$ cat src/rtl/lsram_pkg.sv
// Shared types and default widths for the LSRAM read-side stream controller.
package lsram_pkg;

  localparam int LSRAM_DATA_WIDTH        = 36;
  localparam int LSRAM_ADDR_WIDTH        = 9;
  localparam int LSRAM_DATA_WIDTH_NARROW = 18;
  localparam int LSRAM_ADDR_WIDTH_NARROW = 10;

  typedef enum logic [1:0] {
    IDLE  = 2'd0,
    READ  = 2'd1,
    DRAIN = 2'd2
  } rd_state_e;

endpackage

$ cat src/rtl/lsram_rd_fifo2.sv
// Two-entry registered FIFO; slot0 is always the head presented downstream.
module lsram_rd_fifo2 #(
  parameter int W = 37
) (
  input  logic         aclk,
  input  logic         aresetn,
  input  logic         push,
  input  logic [W-1:0] din,
  input  logic         pop,
  output logic [W-1:0] dout,
  output logic         valid,
  output logic [1:0]   count
);

  logic [W-1:0] slot0_q, slot0_d, slot1_q, slot1_d;
  logic [1:0]   count_q, count_d;
  logic         do_pop, do_push;

  always_comb begin
    slot0_d = slot0_q;
    slot1_d = slot1_q;
    count_d = count_q;
    do_pop  = pop && (count_q != 2'd0);
    do_push = push && ((count_q != 2'd2) || do_pop);
    case ({do_push, do_pop})
      2'b01: begin
        slot0_d = slot1_q;
        count_d = count_q - 2'd1;
      end
      2'b10: begin
        if (count_q == 2'd0) slot0_d = din;
        else                 slot1_d = din;
        count_d = count_q + 2'd1;
      end
      2'b11: begin
        // Simultaneous push/pop keeps the count; the new word lands behind the survivor.
        if (count_q == 2'd1) begin
          slot0_d = din;
        end else begin
          slot0_d = slot1_q;
          slot1_d = din;
        end
      end
      default: ;
    endcase
  end

  always_ff @(posedge aclk or negedge aresetn) begin
    if (!aresetn) begin
      slot0_q <= '0;
      slot1_q <= '0;
      count_q <= 2'd0;
    end else begin
      slot0_q <= slot0_d;
      slot1_q <= slot1_d;
      count_q <= count_d;
    end
  end

  assign dout  = slot0_q;
  assign valid = (count_q != 2'd0);
  assign count = count_q;

endmodule

$ cat src/rtl/lsram_stream_reader.sv
// Sweeps an LSRAM address range and streams the words out with ready/valid.
// Optional parity checking on rd_data is enabled by defining LSRAM_READER_PARITY_EN.
module lsram_stream_reader
  import lsram_pkg::*;
#(
  parameter int DATA_WIDTH = LSRAM_DATA_WIDTH,
  parameter int ADDR_WIDTH = LSRAM_ADDR_WIDTH,
  parameter int LEN_WIDTH  = ADDR_WIDTH + 1
) (
  input  logic                  aclk,
  input  logic                  aresetn,
  input  logic                  start,
  input  logic [ADDR_WIDTH-1:0] base_addr,
  input  logic [LEN_WIDTH-1:0]  len,
  output logic                  busy,
  output logic                  done,
  output logic                  rd_en,
  output logic [ADDR_WIDTH-1:0] rd_addr,
  input  logic [DATA_WIDTH-1:0] rd_data,
  output logic                  m_valid,
  input  logic                  m_ready,
  output logic [DATA_WIDTH-1:0] m_data,
  output logic                  m_last,
  output logic                  perr
);

  rd_state_e             state_q, state_d;
  logic [ADDR_WIDTH-1:0] addr_q, addr_d, last_addr_q, last_addr_d;
  logic [LEN_WIDTH-1:0]  rem_q, rem_d;
  logic                  inflight_q, inflight_d;
  logic                  inflight_last_q, inflight_last_d;
  logic                  done_q, done_d;
  logic [1:0]            fifo_count;
  logic                  fifo_valid;
  logic [DATA_WIDTH:0]   fifo_dout;
  logic                  pop, issue;
  logic [2:0]            occupancy;

  assign pop       = fifo_valid & m_ready;
  assign occupancy = {1'b0, fifo_count} + {2'b00, inflight_q};
  // A read is issued only if its word is guaranteed a FIFO slot when it returns.
  assign issue     = (state_q == READ) && (occupancy < (3'd2 + {2'b00, pop}));

  always_comb begin
    state_d         = state_q;
    addr_d          = addr_q;
    last_addr_d     = last_addr_q;
    rem_d           = rem_q;
    done_d          = 1'b0;
    inflight_d      = issue;
    inflight_last_d = issue && (rem_q == LEN_WIDTH'(1));
    case (state_q)
      IDLE: begin
        if (start) begin
          if (len != '0) begin
            state_d = READ;
            addr_d  = base_addr;
            rem_d   = len;
          end else begin
            done_d = 1'b1;
          end
        end
      end
      READ: begin
        if (issue) begin
          addr_d      = addr_q + ADDR_WIDTH'(1);
          last_addr_d = addr_q;
          rem_d       = rem_q - LEN_WIDTH'(1);
          if (rem_q == LEN_WIDTH'(1)) state_d = DRAIN;
        end
      end
      DRAIN: begin
        if (pop && fifo_dout[DATA_WIDTH]) begin
          state_d = IDLE;
          done_d  = 1'b1;
        end
      end
      default: state_d = IDLE;
    endcase
  end

  always_ff @(posedge aclk or negedge aresetn) begin
    if (!aresetn) begin
      state_q         <= IDLE;
      addr_q          <= '0;
      last_addr_q     <= '0;
      rem_q           <= '0;
      inflight_q      <= 1'b0;
      inflight_last_q <= 1'b0;
      done_q          <= 1'b0;
    end else begin
      state_q         <= state_d;
      addr_q          <= addr_d;
      last_addr_q     <= last_addr_d;
      rem_q           <= rem_d;
      inflight_q      <= inflight_d;
      inflight_last_q <= inflight_last_d;
      done_q          <= done_d;
    end
  end

  lsram_rd_fifo2 #(
    .W(DATA_WIDTH + 1)
  ) u_fifo (
    .aclk    (aclk),
    .aresetn (aresetn),
    .push    (inflight_q),
    .din     ({inflight_last_q, rd_data}),
    .pop     (pop),
    .dout    (fifo_dout),
    .valid   (fifo_valid),
    .count   (fifo_count)
  );

`ifdef LSRAM_READER_PARITY_EN
  logic perr_q, perr_d;

  // Even parity: the XOR of the whole word, parity bit included, must be zero.
  always_comb begin
    perr_d = perr_q | (inflight_q & (^rd_data));
  end

  always_ff @(posedge aclk or negedge aresetn) begin
    if (!aresetn) perr_q <= 1'b0;
    else          perr_q <= perr_d;
  end

  assign perr = perr_q;
`else
  assign perr = 1'b0;
`endif

  assign busy    = (state_q != IDLE);
  assign done    = done_q;
  assign rd_en   = issue;
  assign rd_addr = issue ? addr_q : last_addr_q;
  assign m_valid = fifo_valid;
  assign m_data  = fifo_dout[DATA_WIDTH-1:0];
  assign m_last  = fifo_valid & fifo_dout[DATA_WIDTH];

endmodule

$ cat config.mk
export PLATFORM = asap7
export DESIGN_NAME = lsram_stream_reader
export DESIGN_NICKNAME = d
export VERILOG_FILES = /design/src/rtl/lsram_pkg.sv /design/src/rtl/lsram_rd_fifo2.sv /design/src/rtl/lsram_stream_reader.sv
export SDC_FILE = /design/constraint.sdc
export NUM_CORES = 1
export LEC_CHECK = 0
export ABC_CLOCK_PERIOD_IN_PS = 350
export BUFFER_PORTS_ARGS = -buffer_cell BUFx4_ASAP7_75t_R
export CAP_MARGIN = 5
export CORE_MARGIN = 1.5
export CORE_UTILIZATION = 47
export CORNER = BC
export DETAILED_ROUTE_END_ITERATION = 7
export GPL_TIMING_DRIVEN = 0
export HOLD_SLACK_MARGIN = 6.0
export PLACE_DENSITY = 0.78
export SLEW_MARGIN = 20
export SYNTH_ARGS = -nofsm -noshare
export SYNTH_HDL_FRONTEND = slang
export SYNTH_SLANG_ARGS = --single-unit
$ cat constraint.sdc
# times in ps, capacitances in fF
create_clock -name aclk -period 350 [get_ports aclk]
set_clock_uncertainty 5 [all_clocks]
set_input_delay 35 -clock aclk [delete_from_list [all_inputs] [get_ports aclk]]
set_output_delay 35 -clock aclk [all_outputs]
set_load 2 [all_outputs]
======== Word-level counts from Yosys, hierarchy flattened ========
Cells that the tools add are included.
operators by class
  add/sub/neg operators ................... 6
  multiply operators ...................... 0
  divide/modulo/power cells ............... 0
  $lt $le $gt $ge ......................... 1
  equal/unequal tests ..................... 16
  shift-type cells ........................ 0
  mux-type cells .......................... 26
  bitwise logic cells ..................... 2
  reduce and logical (&&, ||, !) cells .... 19
operators with widths
  cell                                                                     number
  37-bit 2-to-1 mux                                                        4
  37-bit one-hot mux with 3 select lines                                   1
  37-bit one-hot mux with 2 select lines                                   1
  9-bit 2-to-1 mux                                                         4
  10-bit 2-to-1 mux                                                        3
  10-bit one-hot mux with 2 select lines                                   1
  9-bit one-hot mux with 2 select lines                                    1
  2-bit inequality test, second input constant                             7
  10-bit by 1-bit == test with 1-bit output, second input constant         1
  2-bit 2-to-1 mux                                                         5
  10-bit nonzero test                                                      1
  2-bit nonzero test                                                       5
  10-bit by 1-bit subtractor with 10-bit output, second input constant     1
  9-bit by 1-bit adder with 9-bit output, second input constant            1
  2-bit by 1-bit == test with 1-bit output, second input constant          3
  2-bit == test, second input constant                                     3
  2-bit one-hot mux with 3 select lines                                    1
  1-bit logical AND                                                        5
  5-bit AND reduction                                                      1
  2-bit zero test                                                          2
  2-bit by 1-bit inequality test with 1-bit output, second input constant  2
  2-bit one-hot mux with 2 select lines                                    1
  4-bit AND reduction                                                      1
  2-bit by 1-bit adder with 3-bit output                                   1
  11 further kinds                                                         14
storage, ports and cells
  flip-flop bits (word level) ............. 109
  bits in latches ......................... 0
  memory bits (writable) .................. 0
  bits in read-only memories .............. 0
  input bits .............................. 59
  output and inout bits ................... 51
  memories ................................ 0

======== Depth between registers and ports, before layout ========
  word-level depth ........................ 8
  mapped depth ............................ 8
  mapped depth without buffers ............ 6

======== Hierarchy ========
Synthesis repeated with hierarchy kept, for this count alone.
unflattened totals
  cell total of the unflattened synthesis .. 576
  area total of the unflattened synthesis .. 87.742 um^2
modules (own cells, without submodules)
  module               times used  cells each  area an instance (um^2)  seq. area each (um^2)
  lsram_rd_fifo2       1           344         56.104                   28.810
  lsram_stream_reader  1           232         31.639                   12.510

======== Worst setup path before layout ========
No wires, ideal clock.
  path type ............................... register -> output
  start point ............................. register state_q[0]
  end point ............................... output rd_addr[4]
  arrival ................................. 195.2 ps
  slack ................................... 114.8 ps
  stages on the path, launching flop included .. 7
  path buffers ............................ 2
  cell sequence ........................... DFFASRHQNx1 INVx1 AND2x2 BUFx2 BUFx2 AND3x1 AOI21x1
between the ends
  cells in the longest elaborated chain, start to end .. 3
RTL lines
  item                                      RTL line                   text
  from (decl)                               lsram_stream_reader.sv:27  rd_state_e state_q, state_d;
  from (signal assigned)                    lsram_stream_reader.sv:92  state_q <= state_d;
  2-bit by 1-bit == test with 1-bit output  lsram_stream_reader.sv:42  assign issue = (state_q == READ) && (occupancy < (3'd2 + {2'b00, pop}));
  1-bit logical AND                         lsram_stream_reader.sv:42
  9-bit 2-to-1 mux                          -
  to (decl)                                 lsram_stream_reader.sv:18  output logic [ADDR_WIDTH-1:0] rd_addr,
Every way passes these cells.

======== Worst setup path after layout ========
  start point ............................. register state_q[0]
  end point ............................... output rd_addr[6]
Same word-level chain as after synthesis.

==> results_dict.tcl <==
set metrics [dict create \
    status "finished clean" \
    maxSlewHeadroom_pct 24.1 \
    ios 110 \
    cp.arrival_ps 287 \
    clockBufferDepth 2 \
    finalSetupViolCount 0 \
    critical_path.endpoint_type "primary output" \
    clock.fmax_ghz 3.05 \
    fin_setup_tns_ps 0 \
    critPathLaunchType "flip-flop" \
    path_depth 7 \
    instances_no_fill 967 \
    drtAntennaViolNets 0 \
    firstDrtPassIters 4 \
    worstSetupPathType "reg2out" \
    wl_per_cell_um 1.86 \
    cts_tree "done" \
    die-width_um 16.4 \
    cp_top_family "buffers and inverters" \
    crit_end "rd_addr[6]" \
    clockRootBuffer "BUFx4" \
    finalHoldViolations 0 \
    max_cap_violations 0 \
    ys_seq_elements 109 \
    crit_start "state_q[0]" \
    grt-ovfl-total 0 \
    fp.dieH_um 16.4 \
    drive_gt1_share_pct 38.7 \
    ff2ff_path_depth 6 \
    crit_path_cell_trace "INVx1 -> AND2x2 -> BUFx2 -> BUFx2 -> AND3x1 -> AOI21x1 -> BUFx4" \
    nets 923 \
    dieArea_um2 270 \
    ys_seq_area_share_pct 48.8 \
    post_drt_via_cell_ratio 6.47 \
    tightest_slew_ps 243 \
    layout_common_cells "BUFx4 (116), BUFx2 (115), DFFASRHQNx1 (109), TIEHIx1 (109), INVx1 (60)" \
    portBuffers 107 \
    postSynthAreaPerCell_um2 0.144 \
    final_common_cell "BUFx4" \
    grt_pass1_vias 5986 \
    power_leakage_nw 52.6 \
    h-tree-depth 3 \
    r2r_start "state_q[0]" \
    r2r_setup_slack_ps 113 \
    design.core.area_um2 177 \
    clock_sinks 109 \
    rows 49 \
    fin_crit_sh_pct 93.6 \
    sw_frac_of_total_pct 38.9 \
    drt-initial-drc-count 171 \
    yosysWarnings 1 \
    crit_buf_inv 4 \
    initial_core_util_pct 47.8 \
    synth_cell_types 33 \
    finalMaxSlewViolations 0 \
    power_frac_clock_pct 8.7 \
    clk_pin_slew_ps 23 \
    grt_pass1_wl_um 2880 \
    track_usage_pct 8.16 \
    gp_congestion 0.547 \
    grt_max_degree 110 \
    num_vias 6254 \
    dp.cells 900 \
    p_seq_share_pct 35.3 \
    post-dp-hpwl_um 1340 \
    area_growth_pct 28.5 \
    rsz0062_at_grt "false" \
    syn-cell-area_um2 84.6 \
    synthCells 587 \
    finalCriticalPeriod_ps 327 \
    insertedDiodeCount 0 \
    slowest_delay_ps 62 \
    drc 0 \
    p_switching_mw 1.13 \
    internal_power_mw 1.77 \
    worst_ep_required_time_ps 310 \
    cp_slowest_cell "DFFASRHQNx1" \
    cts_setup_buffers 0 \
    cp_max_fo 10 \
    hold_path_class "in2reg" \
    wl_um 1790 \
    p_per_area_nw_per_um2 26700 \
    p_comb_share_pct 56.0 \
    vdd_drop_max_v 0.00604 \
    r2r_end "rem_q[8]" \
    clk_latency_ps 50 \
    cts_buffers 9 \
    path_common_cell "BUFx2" \
]
## stage by stage
step | power [mW] | cell area, um^2 | hold slack (ps) | util [%] | setup WS (ps)
6_report | 2.90 | 109 | 9.09 | 61.3 | 22.5
5_1_grt | 3.00 | 109 | 6.11 | 61.3 | 7.66
4_1_cts | 2.91 | 108 | 6.50 | 60.9 | 21.0
3_5_place_dp | 2.65 | 103 | 34.2 | 58.2 | 78.7
3_3_place_gp | 2.62 | 103 | 34.2 | 58.2 | 80.1
2_1_floorplan | 2.26 | 89.3 | 13.1 | - | 115
## worst min-delay path by stage
stage	startpoint	endpoint	slack (ps)	cells past startpoint
4_1_cts	base_addr[1]	addr_q[1]	7	4
3_3_place_gp	u_fifo.dout[9]	u_fifo.dout[9]	34	1
5_1_grt	rd_data[10]	u_fifo.slot1_q[10]	6	3
2_1_floorplan	aresetn	addr_q[0]	13	0
6_report	rd_data[8]	u_fifo.slot1_q[8]	9	3
3_5_place_dp	u_fifo.dout[5]	u_fifo.dout[5]	34	1
## layer usage
metal | up-vias | wire, um | part of all wire (%) | global-route usage (%)
M5 | 0 | 69 | 3.8 | 2.57
M6 | 0 | 0 | 0 | 0
M3 | 375 | 900 | 50 | 16.6
M1 | 2382 | - | - | -
M4 | 63 | 180 | 10 | 2.12
M7 | - | 0 | 0 | 0
M2 | 3434 | 643 | 36 | 18.5
## tightest hold or removal path, delay by kind of cell
family / cells / cell delay (ps)
buf+inv: 2 / 28
compound gates: 1 / 15
## cells by family (layout without fill, tap and decap cells)
kind of cell	after synthesis	after routing	share of synthesized area [%]
AOI/OAI and AO/OA	208	208	26.7
buffers and inverters	134	308	10.0
other	2	110	0.103
DFF	109	109	48.8
and+or+nand+nor	134	134	14.3
## power groups by stage
stage          logic, mW  clock network (mW)  registers, mW
2_1_floorplan       1.25                   0           1.01
3_3_place_gp        1.59                   0           1.03
3_5_place_dp        1.61                   0           1.04
4_1_cts             1.63               0.257           1.02
5_1_grt             1.70               0.269           1.04
6_report            1.62               0.253           1.02
## repair_timing
action                                  4_1_cts  5_1_grt
gates resized for setup                       0        0
endpoints found under the hold margin        40       11
endpoints found under the setup margin        0        0
hold buffers                                 40       11
## area by class of cell
cell class | instances | area, um^2
Timing Repair Buffer | 158 | 14.6
Tie cell | 110 | 4.81
Buffer | 73 | 5.77
Sequential cell | 109 | 41.3
Multi-Input combinational cell | 342 | 34.7
Tap cell | 98 | 2.86
Inverter | 61 | 2.70
Clock inverter | 4 | 0.569
Clock buffer | 12 | 1.30
Fill cell | 908 | 68.5
## sequential cells by signal (all words and copies together) (netlist names)
name             flops
addr_q               9
done                 1
inflight_last_q      1
inflight_q           1
last_addr_q          9
rem_q               10
state_q              2
u_fifo.count         2
u_fifo.dout         37
u_fifo.slot1_q      37
## cell usage after synthesis (all sizes together)
cell type,n,area [um^2]
OR4,4,0.408
NOR2,40,3.56
BUF,73,5.77
NAND2,56,5.02
OA31,1,0.219
INV,61,2.70
OR5,2,0.233
AO32,4,0.467
OR2,3,0.262
AOI21,57,6.65
AO22,3,0.394
OR3,5,0.437
AO21,56,4.90
AOI22,2,0.292
AND2,7,0.612
OAI22,5,0.729
OA211,39,4.55
AND4,5,0.525
OAI21,6,0.700
TIEHI,1,0.0437
OA21,32,3.27
OA22,2,0.292
AOI211,1,0.175
DFFASRHQN,109,41.3
TIELO,1,0.0437
AND3,12,1.05
Note: power is estimated with default switching activity, not from simulation.
